<file path="src/rtl/multicycle_divider_pkg.sv">
// Shared CPU definitions for the EXE-stage divider: state encodings and widths.
package cpu_defs;

   localparam int DATA_WIDTH = 32;

   typedef enum logic [1:0] {
      DIV_STATE_IDLE = 2'd0,
      DIV_STATE_CALC = 2'd1,
      DIV_STATE_DONE = 2'd2
   } div_state_e;

   // Counter must hold the value WIDTH itself, hence the extra bit.
   function automatic int div_cnt_width(input int width);
      return $clog2(width) + 1;
   endfunction

   localparam int DIV_CNT_WIDTH = div_cnt_width(DATA_WIDTH);

endpackage

</file>
<file path="src/rtl/multicycle_divider_restore_step.sv">
// One radix-2 restoring step: shift in the next dividend bit, trial-subtract, select.
module div_restore_step
   import cpu_defs::*;
#(
   parameter int WIDTH = DATA_WIDTH
) (
   input  logic [WIDTH-1:0] rem_in,
   input  logic             dividend_bit,
   input  logic [WIDTH-1:0] divisor_mag,
   output logic [WIDTH-1:0] rem_out,
   output logic             quotient_bit
);

   logic [WIDTH:0] shifted;
   logic [WIDTH:0] diff;

   assign shifted = {rem_in, dividend_bit};
   // The extra top bit acts as the borrow: set means the trial went negative.
   assign diff         = shifted - {1'b0, divisor_mag};
   assign quotient_bit = ~diff[WIDTH];
   assign rem_out      = diff[WIDTH] ? shifted[WIDTH-1:0] : diff[WIDTH-1:0];

endmodule

</file>
<file path="src/rtl/multicycle_divider.sv">
// Iterative restoring divider for MIPS DIV/DIVU: WIDTH busy cycles, then a one-cycle done pulse.
module multicycle_divider
   import cpu_defs::*;
#(
   parameter int WIDTH = DATA_WIDTH
) (
   input  logic             clk,
   input  logic             resetn,
   input  logic             i_start,
   input  logic             i_signed,
   input  logic [WIDTH-1:0] i_dividend,
   input  logic [WIDTH-1:0] i_divisor,
   input  logic             i_cancel,
   output logic             o_busy,
   output logic             o_done,
   output logic [WIDTH-1:0] o_quotient,
   output logic [WIDTH-1:0] o_remainder,
   output logic             o_div_zero
);

   localparam int CNT_W = div_cnt_width(WIDTH);

   div_state_e       state, state_next;
   logic [CNT_W-1:0] cnt;
   logic [WIDTH-1:0] rem_q;
   logic [WIDTH-1:0] dvd_q;
   logic [WIDTH-1:0] dvs_q;
   logic             q_neg;
   logic             r_neg;

   logic             accept;
   logic             finish;

   logic             dividend_neg;
   logic             divisor_neg;
   logic [WIDTH-1:0] dividend_mag;
   logic [WIDTH-1:0] divisor_mag;

   logic [WIDTH-1:0] step_rem;
   logic             step_qbit;
   logic [WIDTH-1:0] quot_mag;
   logic [WIDTH-1:0] quot_final;
   logic [WIDTH-1:0] rem_final;

   // Negating the most negative value wraps to itself, which is its correct unsigned magnitude.
   assign dividend_neg = i_signed & i_dividend[WIDTH-1];
   assign divisor_neg  = i_signed & i_divisor[WIDTH-1];
   assign dividend_mag = dividend_neg ? -i_dividend : i_dividend;
   assign divisor_mag  = divisor_neg  ? -i_divisor  : i_divisor;

   div_restore_step #(
      .WIDTH (WIDTH)
   ) u_step (
      .rem_in       (rem_q),
      .dividend_bit (dvd_q[WIDTH-1]),
      .divisor_mag  (dvs_q),
      .rem_out      (step_rem),
      .quotient_bit (step_qbit)
   );

   // The dividend register doubles as the quotient shift register.
   assign quot_mag   = {dvd_q[WIDTH-2:0], step_qbit};
   assign quot_final = q_neg ? -quot_mag : quot_mag;
   assign rem_final  = r_neg ? -step_rem : step_rem;

   always_ff @(posedge clk or negedge resetn) begin
      if (!resetn) begin
         state <= DIV_STATE_IDLE;
      end else begin
         // NOTE: non-blocking so every register samples pre-edge values regardless of statement order.
         state <= state_next;
      end
   end

   always_comb begin
      // NOTE: defaults first so every path assigns each signal and no latch is inferred.
      state_next = state;
      accept     = 1'b0;
      finish     = 1'b0;
      case (state)
         DIV_STATE_IDLE: begin
            if (i_start) begin
               accept     = 1'b1;
               state_next = DIV_STATE_CALC;
            end
         end
         DIV_STATE_CALC: begin
            if (cnt == CNT_W'(1)) begin
               finish     = 1'b1;
               state_next = DIV_STATE_DONE;
            end
         end
         DIV_STATE_DONE: begin
            if (i_start) begin
               accept     = 1'b1;
               state_next = DIV_STATE_CALC;
            end else begin
               state_next = DIV_STATE_IDLE;
            end
         end
         default: state_next = DIV_STATE_IDLE;
      endcase
      // A flush outranks both a new launch and a completing operation.
      if (i_cancel) begin
         state_next = DIV_STATE_IDLE;
         accept     = 1'b0;
         finish     = 1'b0;
      end
   end

   always_ff @(posedge clk or negedge resetn) begin
      if (!resetn) begin
         cnt         <= '0;
         rem_q       <= '0;
         dvd_q       <= '0;
         dvs_q       <= '0;
         q_neg       <= 1'b0;
         r_neg       <= 1'b0;
         o_busy      <= 1'b0;
         o_done      <= 1'b0;
         o_quotient  <= '0;
         o_remainder <= '0;
         o_div_zero  <= 1'b0;
      end else begin
         o_busy <= (state_next == DIV_STATE_CALC);
         o_done <= finish;
         if (accept) begin
            cnt   <= CNT_W'(WIDTH);
            rem_q <= '0;
            dvd_q <= dividend_mag;
            dvs_q <= divisor_mag;
            q_neg <= dividend_neg ^ divisor_neg;
            r_neg <= dividend_neg;
         end else if (state == DIV_STATE_CALC && !i_cancel) begin
            cnt   <= cnt - 1'b1;
            rem_q <= step_rem;
            dvd_q <= quot_mag;
         end
         if (finish) begin
            o_quotient  <= quot_final;
            o_remainder <= rem_final;
            o_div_zero  <= (dvs_q == '0);
         end
      end
   end

endmodule

</file>
<file path="config.mk">
export PLATFORM = ihp-sg13g2
export DESIGN_NAME = multicycle_divider
export DESIGN_NICKNAME = d
export VERILOG_FILES = /design/src/rtl/multicycle_divider_pkg.sv /design/src/rtl/multicycle_divider_restore_step.sv /design/src/rtl/multicycle_divider.sv
export SDC_FILE = /design/constraint.sdc
export NUM_CORES = 1
export LEC_CHECK = 0
export ABC_CLOCK_PERIOD_IN_PS = 3000
export BUFFER_PORTS_ARGS = -buffer_cell sg13g2_buf_2
export CAP_MARGIN = 10
export CORE_ASPECT_RATIO = 2
export CORE_MARGIN = 30
export CORE_UTILIZATION = 55
export CTS_CLUSTER_SIZE = 5
export DETAILED_ROUTE_END_ITERATION = 10
export PLACE_DENSITY = 0.79
export SLEW_MARGIN = 5
export SYNTH_ARGS = -nofsm -noshare
export SYNTH_HDL_FRONTEND = slang
export SYNTH_SLANG_ARGS = --single-unit
</file>
<file path="constraint.sdc">
create_clock -name clk -period 3 [get_ports clk]
set_input_delay 0.6 -clock clk [delete_from_list [all_inputs] [get_ports clk]]
set_output_delay 0.6 -clock clk [all_outputs]
set_load 0.05 [all_outputs]
</file>
=== After elaboration in Yosys (flattened, before gate mapping) ===
Cells that the tools add are included.

* Flip-flop bits (word level): 173
* Latch bits: 0
* Memory bits (writable): 0
* Memory bits (read-only): 0
* Input port bits: 69
* Output and inout port bits: 67
* Word-level logic and storage cells: 54
* Memories: 0

* Add/subtract/negate cells: 6
* Multiply operators: 0
* Div/mod/pow operators: 0
* $lt $le $gt $ge: 0
* Eq/ne operators: 4
* Shifts and indexed selects: 0
* Muxes and demuxes: 22
* Bitwise operators: 4
* Reductions and logical operators: 6

{| class="wikitable"
|+ Operator list
! operator !! count
|-
| 32-bit two-way mux || 9
|-
| 32-bit negation || 4
|-
| 33-bit by 32-bit subtractor with 33-bit output || 1
|-
| 32-bit logical NOT || 1
|-
| 6-bit two-way mux || 2
|-
| 1-bit two-way mux || 7
|-
| 6-bit by 1-bit equality test with 1-bit output, second input constant || 1
|-
| 2-bit two-way mux || 3
|-
| 2-bit one-hot mux with 3 select lines || 1
|-
| 6-bit by 1-bit subtractor with 6-bit output, second input constant || 1
|-
| 2-bit by 1-bit equality test with 1-bit output, second input constant || 2
|-
| 1-bit AND || 2
|-
| 2-bit equality test, second input constant || 1
|-
| 2-bit logical NOT || 1
|-
| 2-bit nonzero test || 1
|-
| 2-bit OR reduction || 1
|-
| 1-bit logical AND || 1
|-
| 1-bit logical NOT || 1
|-
| 1-bit NOT || 1
|-
| 1-bit XOR || 1
|}

=== Longest topological paths before layout ===
Gate-level depths: netlist (run 1).

* Depth in word-level cells: 5
* Gate-level depth with buffers: 24
* Mapped depth without buffers: 15

=== Cells and area by module ===
A second synthesis (run 1) with hierarchy kept.

* Cell total of the unflattened synthesis: 2,052
* Area, all modules: 26,966.3 um2

{| class="wikitable"
|+ Modules (own cells, without submodules)
! module !! times used !! cells an instance !! area an instance (um2) !! seq. area each (um2)
|-
| multicycle_divider || 1 || 1,203 || 18,450.0 || 8,377.1
|-
| div_restore_step || 1 || 849 || 8,516.2 || 0.0
|}

=== Least setup slack after synthesis (run 1) ===
No wires, ideal clock.

* Path kind: input to register
* From: input i_dividend[1]
* To: register dvd_q[30]
* Library setup time: 126 ps
* Data arrival time: 2,712 ps
* Data required time: 2,874 ps
* Path slack: 161 ps
* Cell stages on the path: 19
* Buffers on the path: 4
* Cell sequence: buf_2 > nor4_1 > and4_1 > nand2b_1 > nor2_1 > nand2b_1 > or4_1 > buf_2 > nor4_1 > nor2b_1 > buf_2 > and4_1 > buf_2 > nand2_1 > nor4_2 > nand2b_1 > mux2_1 > nand2_1 > nand3_1

* Longest elaborated chain between the ends: 3

{| class="wikitable"
|+ RTL lines
! element !! line !! source
|-
| from (decl) || multicycle_divider.sv:11 || <nowiki>input logic [WIDTH-1:0] i_dividend,</nowiki>
|-
| 32-bit negation || multicycle_divider.sv:48 || <nowiki>assign dividend_mag = dividend_neg ? -i_dividend : i_dividend;</nowiki>
|-
| 32-bit two-way mux || multicycle_divider.sv:48 ||
|-
| 32-bit two-way mux || multicycle_divider.sv:127 || <nowiki>if (accept) begin</nowiki>
|-
| to (signal assigned) || multicycle_divider.sv:130 || <nowiki>dvd_q <= dividend_mag;</nowiki>
|-
| to (signal assigned) || multicycle_divider.sv:137 || <nowiki>dvd_q <= quot_mag;</nowiki>
|-
| to (decl) || multicycle_divider.sv:26 || <nowiki>logic [WIDTH-1:0] dvd_q;</nowiki>
|}

No other way between the ends.
A chain may end at the register's enable or synchronous reset.

=== Worst setup path in the final report (run 1) ===
* From: register rem_q[13]
* To: register o_remainder[24]

* Longest elaborated chain between the ends: 4

{| class="wikitable"
|+ RTL lines
! element !! line !! source
|-
| from (decl) || multicycle_divider.sv:25 || <nowiki>logic [WIDTH-1:0] rem_q;</nowiki>
|-
| from (signal assigned) || multicycle_divider.sv:136 || <nowiki>rem_q <= step_rem;</nowiki>
|-
| 33-bit by 32-bit subtractor with 33-bit output || multicycle_divider_restore_step.sv:19 || <nowiki>assign diff = shifted - {1'b0, divisor_mag};</nowiki>
|-
| 32-bit two-way mux * || multicycle_divider_restore_step.sv:21 || <nowiki>assign rem_out = diff[WIDTH] ? shifted[WIDTH-1:0] : diff[WIDTH-1:0];</nowiki>
|-
| 32-bit negation || multicycle_divider.sv:64 || <nowiki>assign rem_final = r_neg ? -step_rem : step_rem;</nowiki>
|-
| 32-bit two-way mux * || multicycle_divider.sv:64 ||
|-
| to (signal assigned) || multicycle_divider.sv:141 || <nowiki>o_remainder <= rem_final;</nowiki>
|-
| to (decl) || multicycle_divider.sv:17 || <nowiki>output logic [WIDTH-1:0] o_remainder,</nowiki>
|}

Mark *: on every way between the ends. The rest lies on a longest branch, timed or not.

==> out/qor.csv, run 1 <==
metric,value,unit
status,"complete, but fails checks",
failed_checks,max-fanout violations,
cap_violations,0,
die-area,0.0730,sq mm
fillers,2126,
tritoncts,done,
hp-class,flop to flop,
nNetsFinal,2036,
synth_top_area_share,35.4,%
whs,0.277,ns
worst_ep_arrival_time,3.09,ns
wl_metal2,29000,um
timing.rr.start,rem_q[13],
min_period,2.92,ns
finalSetupViolations,0,
drv_fanout,1,
routed-wl-metal3,21000,um
utilization,64.4,%
ff2ff_setup_slack,0.08,ns
final.setup.tns,0,ns
start_util,55.6,%
yosys-top-cells-area,"dfrbpq_1 35%, o21ai_1 9.0%, xnor2_1 7.1%, nand2_1 6.7%, buf_1 4.7%",
num_vias,13300,
whs_endpoint,o_remainder[26],
ys_seq_area_share,35.4,%
antenna_found_initial,0,
p_per_area,513,mW/mm^2
nWellTaps,0,
h-tree-depth,5,
cts_root_buf,buf_16,
rsz0062_at_grt,yes,
finClkSkew,0.0220,ns
critPathMaxFanout,6,
reg2reg_to,o_remainder[24],
finalHoldViolations,0,
ant_nets,0,
clock_path_buffers,3,
postCtsHoldBufs,0,
dr.pass1.iters,5,
grt_pass1_wl,84300,um
dp_hpwl,45700,um
crit_required,3.18,ns
crit_path_end_kind,flop,
hold_start,o_remainder[26],
clock_sinks,171,
wl,56900,um
ys_ff_latch,171,
r2r_cells,19,
syn_inst,1718,
dieHeight,353,um
first_iter_violations,1213,
num_rows,77,
numPortBuffers,135,
drcViolationCount,0,
clock_latency,0.31,ns
slew_headroom,85.0,%
synth_warnings,1,
die_x,207,um
ys_types,40,
synth_top_cell_by_area,dfrbpq_1,
ir_drop,8.60,mV
core,0.0425,sq mm
viasPerCell,6.75,
clkTransAtPathRegs,0.02,ns
startpoint_type,flop,
grt_pass1_vias,12000,
drv_slew,0,
dpl_cell_area,0.0247,sq mm
gp_congestion,0.561,
grt_max_degree,17,
fmax,343,MHz
final_area,0.0274,sq mm
synth_area,0.0236,sq mm
total_power,14.0,mW
io_pins,136,
drive_gt1_share,13.7,%
area_growth,15.8,%
grt_overflow,0,
syn-num-nets,1787,
synth_flop_cell,dfrbpq_1,
worst_pin_slew,0.375,ns
path_class,flop to flop,
grt_util_all_layers,10.0,%
power.leakage,1130,nW
hold_depth,2,
n_antenna_cell,0,
cts_buffers,49,
post-route-period-util,97.2,%
syn_avg_cell_area,13.8,sq um
wl_per_cell,28.8,um
wl_metal4,6850,um
[routing by layer]
| metal | track usage (%) | part of all wire [%] |
|---|---|---|
| Metal2 | 26.9 | 51 |
| Metal3 | 13.0 | 37 |
| Metal4 | 1.82 | 12 |
| Metal5 | 0 | 0.058 |
[cell usage after synthesis (39+ instances only)]
| master | number |
|---|---|
| nand2_1 | 218 |
| a21oi_1 | 72 |
| dfrbpq_1 | 171 |
| nor2_1 | 98 |
| nand3_1 | 57 |
| a22oi_1 | 51 |
| nand2b_1 | 45 |
| inv_1 | 72 |
| xnor2_1 | 116 |
| buf_2 | 39 |
| xor2_1 | 72 |
| o21ai_1 | 235 |
| buf_1 | 152 |
[power breakdown]
| group | switching [mW] | internal [mW] |
|---|---|---|
| Clock | 0.903 | 2.37 |
| Combinational | 3.67 | 2.51 |
| Sequential | 0.483 | 4.10 |
[how the worst max path moves through the flow]
| stage | startpoint | to | slack, ns | cells past startpoint |
|---|---|---|---|---|
| after floorplan | i_dividend[1] | dvd_q[30] | 0.16 | 19 |
| after global placement | i_divisor[1] | dvs_q[31] | 0.05 | 17 |
| after detailed placement | i_divisor[1] | dvs_q[31] | -0.04 | 17 |
| after CTS | dvs_q[10] | o_remainder[25] | 0.02 | 20 |
| after global routing | dvd_q[31] | o_remainder[29] | -0.08 | 19 |
| final | rem_q[13] | o_remainder[24] | 0.08 | 19 |
[kinds of logic after synthesis]
logic type / share of synthesized area [%]
DFF: 35.4
AOI/OAI and AO/OA: 17.0
xor gates and xnor gates: 11.5
muxes: 0.998
and+or+nand+nor: 24.5
buffers and inverters: 10.5
[placed cells by master (no fill, tap or decap), types with 49 or more instances in the layout]
master | Yosys | layout
inv_1 | 72 | 82
buf_16 | 2 | 49
xnor2_1 | 116 | 116
a22oi_1 | 51 | 51
xor2_1 | 72 | 72
dfrbpq_1 | 171 | 161
nand2_1 | 218 | 218
o21ai_1 | 235 | 235
nor2_1 | 98 | 98
a21oi_1 | 72 | 71
buf_1 | 152 | 247
buf_2 | 39 | 161
nand3_1 | 57 | 57
[what timing repair did]
item,4_1_cts,5_1_grt
resized for setup,0,26
setup endpoints to repair,0,45
setup buffers,0,43
[flip-flops by register name, summed over array words and instances, names as in the netlist]
signal / cells
cnt: 6
dvd_q: 32
dvs_q: 32
o_div_zero: 1
o_done: 1
o_quotient: 32
o_remainder: 32
q_neg: 1
r_neg: 1
rem_q: 32
state: 1
[layout make-up]
class | count | area, sq um | area share, %
clock inverters | 11 | 59.9 | 0.219
multi-input cells | 1251 | 12800 | 46.8
clock buffers | 49 | 2220 | 8.12
inverters | 76 | 426 | 1.56
flip-flops and latches | 171 | 8400 | 30.7
repair buffers | 418 | 3450 | 12.6
[critical path: stages (launching register included)]
cell and delay [ns]:
dfrbpq_1 0.20, buf_1 0.14, nand2b_1 0.16, nand4_1 0.10, nand4_1 0.25, nor4_1 0.20
nand3_1 0.23, nand3_1 0.18, a21oi_1 0.12, xnor2_1 0.12, a21oi_1 0.14, nor4_2 0.14
and4_2 0.23, buf_2 0.11, nand3_1 0.11, buf_1 0.10, buf_1 0.07, a21o_1 0.12
nand3_1 0.05, o21ai_1 0.05
[per-stage QoR]
step	std cells	setup slack, ns
after floorplan	1718	0.161
after global placement	1873	0.0474
after detailed placement	1873	-0.0413
after CTS	1933	0.0160
after global routing	1976	-0.0785
final	1976	0.0850
Power figures use the tool's default switching activity.
==> run 2, diff against run 1 <==
--- a/config.mk
+++ b/config.mk
@@ -14,6 +14,7 @@
 export CTS_CLUSTER_SIZE = 5
 export DETAILED_ROUTE_END_ITERATION = 10
 export PLACE_DENSITY = 0.79
+export REMOVE_ABC_BUFFERS = 1
 export SLEW_MARGIN = 5
 export SYNTH_ARGS = -nofsm -noshare
 export SYNTH_HDL_FRONTEND = slang
==> out/qor.csv, run 2 (synthesis results as in run 1) <==
metric,value,unit,change
total_power,14.0,mW,about the same
status,"complete, but fails checks",,unchanged
grt_pass1_vias,12200,,was 12000
worst_pin_slew,0.329,ns,was 0.375 ns
clock_path_buffers,3,,unchanged
n_antenna_cell,0,,unchanged
ant_nets,0,,unchanged
viasPerCell,6.82,,was 6.75
ir_drop,9.58,mV,was 8.60 mV
final_area,0.0273,sq mm,was 0.0274 sq mm
routed-wl-metal3,20600,um,was 21000 um
rsz0062_at_grt,yes,,unchanged
gp_congestion,0.572,,was 0.561
wl_per_cell,31.0,um,was 28.8 um
num_rows,77,,unchanged
clock_sinks,171,,unchanged
grt_util_all_layers,10.8,%,was 10.0%
nWellTaps,0,,unchanged
dr.pass1.iters,5,,unchanged
clock_latency,0.30,ns,was 0.31 ns
slew_headroom,86.9,%,was 85.0%
final_cell_count_no_fill,1955,,was 1976
wl,60500,um,was 56900 um
nNetsFinal,2015,,was 2036
drv_fanout,1,,unchanged
finClkSkew,0.0123,ns,was 0.0220 ns
startpoint_type,flop,,unchanged
cts_buffers,49,,unchanged
fmax,339,MHz,was 343 MHz
mostFrequentLayoutCell,o21ai_1,,was buf_1
wl_metal2,30800,um,was 29000 um
finalHoldViolations,0,,unchanged
postCtsHoldBufs,0,,unchanged
die_x,207,um,unchanged
numPortBuffers,135,,unchanged
critPathMaxFanout,5,,was 6
h-tree-depth,5,,unchanged
wl_metal4,9130,um,was 6850 um
die-area,0.0730,sq mm,unchanged
grt_max_degree,17,,unchanged
post-route-period-util,98.2,%,was 97.2%
p_per_area,513,mW/mm^2,about the same
drv_slew,0,,unchanged
dieHeight,353,um,unchanged
tritoncts,done,,unchanged
area_growth,15.4,%,was 15.8%
core,0.0425,sq mm,unchanged
cap_violations,0,,unchanged
start_util,55.6,%,unchanged
failed_checks,max-fanout violations,,unchanged
path_class,flop to flop,,unchanged
dp_hpwl,49000,um,was 45700 um
first_iter_violations,1098,,was 1213
power.leakage,1140,nW,was 1130 nW
crit_required,3.16,ns,was 3.18 ns
num_vias,13300,,about the same
dpl_cell_area,0.0247,sq mm,about the same
io_pins,136,,unchanged
dpl.cell_count,1876,,was 1873
crit_path_end_kind,flop,,unchanged
worst_ep_arrival_time,3.11,ns,was 3.09 ns
finalSetupViolations,0,,unchanged
drcViolationCount,0,,unchanged
grt_pass1_wl,89300,um,was 84300 um
antenna_found_initial,0,,unchanged
clkTransAtPathRegs,0.02,ns,about the same
drive_gt1_share,13.7,%,about the same
min_period,2.95,ns,was 2.92 ns
cts_root_buf,buf_16,,unchanged
final_cell_mix,"235 x o21ai_1, 232 x buf_1, 218 x nand2_1",,"was 247 x buf_1, 235 x o21ai_1, 218 x nand2_1"
grt_overflow,0,,unchanged
hp-class,flop to flop,,unchanged
run 2: cell count changes in the layout (fill, tap and decap cells not counted), moves of 2 or more:
cell / previous run / this run
nor2_1: 98 / 95
a21oi_2: 3 / 5
buf_2: 161 / 150
dfrbpq_2: 10 / 6
nor2_2: 1 / 4
buf_1: 247 / 232
buf_8: 6 / 8
buf_4: 4 / 7
dfrbpq_1: 161 / 165
a21oi_1: 71 / 69
run 2: path summary, 6_finish.rpt:
path	startpoint	to	slack (ns)	cells after the start
worst max-delay path	rem_q[0]	o_remainder[25]	0.05	17
min in group asynchronous	resetn	dvd_q[11]	0.56	1
worst max register to register	rem_q[0]	o_remainder[25]	0.05	17
worst min register to register	o_remainder[20]	o_remainder[20]	0.28	2
max in group asynchronous	resetn	rem_q[8]	1.59	4
worst min-delay path	o_remainder[20]	o_remainder[20]	0.28	2
run 2: worst max-delay path: stages, from the launching register on:
cell,delay [ns]
dfrbpq_1,0.21
nor2b_2,0.15
a221oi_1,0.08
o21ai_1,0.22
nand4_1,0.28
a21o_1,0.20
a21oi_2,0.10
buf_1,0.14
nor3_1,0.06
a221oi_1,0.17
nand4_1,0.21
a221oi_1,0.14
and4_2,0.26
buf_8,0.10
nand3_1,0.13
o21ai_1,0.15
xnor2_1,0.11
o21ai_1,0.10
run 2: timing repair:
| item | 4_1_cts | 5_1_grt |
|---|---|---|
| endpoints found under the setup margin | 8 | 43 |
| setup buffers | 1 | 18 |
| gates resized for setup | 1 | 34 |
| pin swaps | 1 | 36 |
run 2: layout make-up:
type	instances	area (sq um)
multi-input cells	1251	12800
inverters	76	426
clock inverters	11	59.9
fillers	2124	15200
flip-flops and latches	171	8390
repair buffers	397	3330
clock buffers	49	2220
run 2: report_power, final:
group	switching [mW]	total, mW	internal, mW
Combinational	3.65	6.11	2.47
Clock	0.914	3.29	2.38
Sequential	0.501	4.58	4.08
run 2: layer usage:
layer   vias up  global-route usage (%)  share of wire [%]
Metal2     6056                    29.5                 51
Metal1     6370                       -                  -
Metal5        -                       0              0.066
Metal4       10                    2.94                 15
Metal3      891                    12.8                 34
run 2: metrics by stage:
stage | util (%) | hold slack (ns) | TNS (ns) | worst slack, ns
floorplan | - | 0.273 | -79.32 | -1.49
global placement | 58.1 | 0.271 | -0.0381 | -0.0381
detailed placement | 58.1 | 0.275 | -0.284 | -0.0772
CTS | 63.5 | 0.284 | 0 | 0.0102
global route | 64.2 | 0.290 | -1.38 | -0.127
finish | 64.2 | 0.281 | 0 | 0.0533
==> run 3, diff against run 2 <==
--- a/config.mk
+++ b/config.mk
@@ -10,10 +10,10 @@
 export CAP_MARGIN = 10
 export CORE_ASPECT_RATIO = 2
 export CORE_MARGIN = 30
-export CORE_UTILIZATION = 55
+export CORE_UTILIZATION = 50
 export CTS_CLUSTER_SIZE = 5
 export DETAILED_ROUTE_END_ITERATION = 10
-export PLACE_DENSITY = 0.79
+export PLACE_DENSITY = 0.73
 export REMOVE_ABC_BUFFERS = 1
 export SLEW_MARGIN = 5
 export SYNTH_ARGS = -nofsm -noshare
==> out/qor.csv, run 3 (synthesis results as in run 1) <==
metric,value,unit,change
status,"complete, but fails checks",,unchanged
failed_checks,max-fanout violations,,unchanged
fmax,340,MHz,was 339 MHz
antenna_found_initial,0,,unchanged
ff2ff_setup_slack,0.06,ns,was 0.05 ns
power.leakage,1370,nW,was 1140 nW
dpl_cell_area,0.0251,sq mm,was 0.0247 sq mm
dp_hpwl,51500,um,was 49000 um
path_class,flop to flop,,unchanged
worst_ep_arrival_time,3.12,ns,was 3.11 ns
io_pins,136,,unchanged
startpoint,dvs_q[1],,was rem_q[0]
grt_overflow,0,,unchanged
total_power,14.1,mW,was 14.0 mW
rsz0062_at_grt,yes,,unchanged
post-route-period-util,98.1,%,was 98.2%
drv_fanout,1,,unchanged
core,0.0469,sq mm,was 0.0425 sq mm
grt_pass1_vias,12400,,was 12200
drv_slew,0,,unchanged
cts_root_buf,buf_16,,unchanged
h-tree-depth,5,,unchanged
dieHeight,367,um,was 353 um
start_util,50.4,%,was 55.6%
finalSetupViolations,0,,unchanged
p_per_area,509,mW/mm^2,was 513 mW/mm^2
top_usage_layer,Metal2,,unchanged
critPathMaxFanout,4,,was 5
clkTransAtPathRegs,0.02,ns,about the same
final.setup.tns,0,ns,unchanged
timing.rr.start,dvs_q[1],,was rem_q[0]
crit_required,3.18,ns,was 3.16 ns
use_metal4,2.48,%,was 2.94%
fillers,2587,,was 2124
reg2reg_to,o_remainder[29],,was o_remainder[25]
numPortBuffers,135,,unchanged
area_growth,16.8,%,was 15.4%
final_cell_mix,"283 x buf_1, 235 x o21ai_1, 218 x nand2_1",,"was 235 x o21ai_1, 232 x buf_1, 218 x nand2_1"
dr.pass1.iters,5,,unchanged
ir_drop,6.61,mV,was 9.58 mV
r2r_cells,18,,was 17
grt_pass1_wl,91500,um,was 89300 um
final_area,0.0276,sq mm,was 0.0273 sq mm
cts_buffers,49,,unchanged
worst_pin_slew,0.489,ns,was 0.329 ns
slew_headroom,80.5,%,was 86.9%
n_antenna_cell,0,,unchanged
crit_path_end_kind,flop,,unchanged
first_iter_violations,1182,,was 1098
gp_congestion,0.588,,was 0.572
nWellTaps,0,,unchanged
die-area,0.0785,sq mm,was 0.0730 sq mm
min_period,2.94,ns,was 2.95 ns
grt_util_all_layers,10.3,%,was 10.8%
clock_sinks,171,,unchanged
cp-endpoint,o_remainder[29],,was o_remainder[25]
die_x,214,um,was 207 um
clock_path_buffers,3,,unchanged
grt_max_degree,17,,unchanged
drive_gt1_share,13.1,%,was 13.7%
cap_violations,0,,unchanged
num_vias,13500,,was 13300
ant_nets,0,,unchanged
use_metal2,28.5,%,was 29.5%
finalHoldViolations,0,,unchanged
num_rows,81,,was 77
grtUsagemetal3,12.2,%,was 12.8%
mostFrequentLayoutCell,buf_1,,was o21ai_1
viasPerCell,6.74,,was 6.82
nNetsFinal,2070,,was 2015
drcViolationCount,0,,unchanged
tritoncts,done,,unchanged
hp-class,flop to flop,,unchanged
finClkSkew,0.0139,ns,was 0.0123 ns
startpoint_type,flop,,unchanged
clock_latency,0.30,ns,about the same
wl,62400,um,was 60500 um
wl_per_cell,31.1,um,was 31.0 um
-- run 3: area by class of cell --
type                    count  area [sq um]  area share, %
multi-input cells        1251         12800           46.5
clock inverters            11          59.9          0.217
flip-flops and latches    171          8380           30.4
inverters                  76           426           1.55
clock buffers              49          2220           8.05
repair buffers            452          3670           13.3
-- run 3: how the worst min path moves through the flow --
| stage | startpoint | end | slack [ns] | cells past startpoint |
|---|---|---|---|---|
| 5_1_grt | o_remainder[12] | o_remainder[12] | 0.29 | 2 |
| 6_report | o_remainder[11] | o_remainder[11] | 0.28 | 2 |
| 3_5_place_dp | o_remainder[27] | o_remainder[27] | 0.28 | 2 |
| 3_3_place_gp | o_remainder[18] | o_remainder[18] | 0.27 | 2 |
| 4_1_cts | o_remainder[27] | o_remainder[27] | 0.28 | 2 |
| 2_1_floorplan | rem_q[27] | rem_q[27] | 0.27 | 2 |
-- run 3: where the power goes --
part | switching, mW | internal, mW
sequential | 0.452 | 4.08
clock | 0.916 | 2.38
combinational | 3.80 | 2.43
-- run 3: stage by stage --
step / worst slack [ns] / hold WS, ns / instances / utilization (%)
3_5_place_dp: -0.0152 / 0.276 / 1933 / 53.5
3_3_place_gp: 0.0252 / 0.271 / 1933 / 53.5
6_report: 0.0566 / 0.279 / 2010 / 58.9
2_1_floorplan: -1.49 / 0.273 / 1498 / -
4_1_cts: 0.0148 / 0.282 / 1993 / 58.3
5_1_grt: -0.0383 / 0.291 / 2010 / 58.9
-- run 3: layer usage --
metal,vias to the layer above,wire (um)
Metal1,6484,-
Metal4,2,8850
Metal2,6174,32400
Metal5,-,10
Metal3,882,21200
-- run 3: worst max-delay path, cell delays in order, from the launching register on --
cell	delay (ns)
dfrbpq_1	0.24
nand2b_2	0.09
a221oi_1	0.22
o21ai_1	0.16
nand4_1	0.09
buf_1	0.11
nand4_1	0.21
buf_1	0.12
a21oi_1	0.17
xnor2_1	0.23
xnor2_1	0.14
nand4_1	0.15
nand4_1	0.11
and4_2	0.25
nand4_1	0.13
buf_4	0.13
o21ai_1	0.10
xnor2_1	0.11
o21ai_1	0.06
-- run 3: what timing repair did --
item	4_1_cts	5_1_grt
hold buffers	0	0
resized for setup	0	27
setup endpoints to repair	0	45
setup buffers	0	17
hold endpoints to repair	0	0
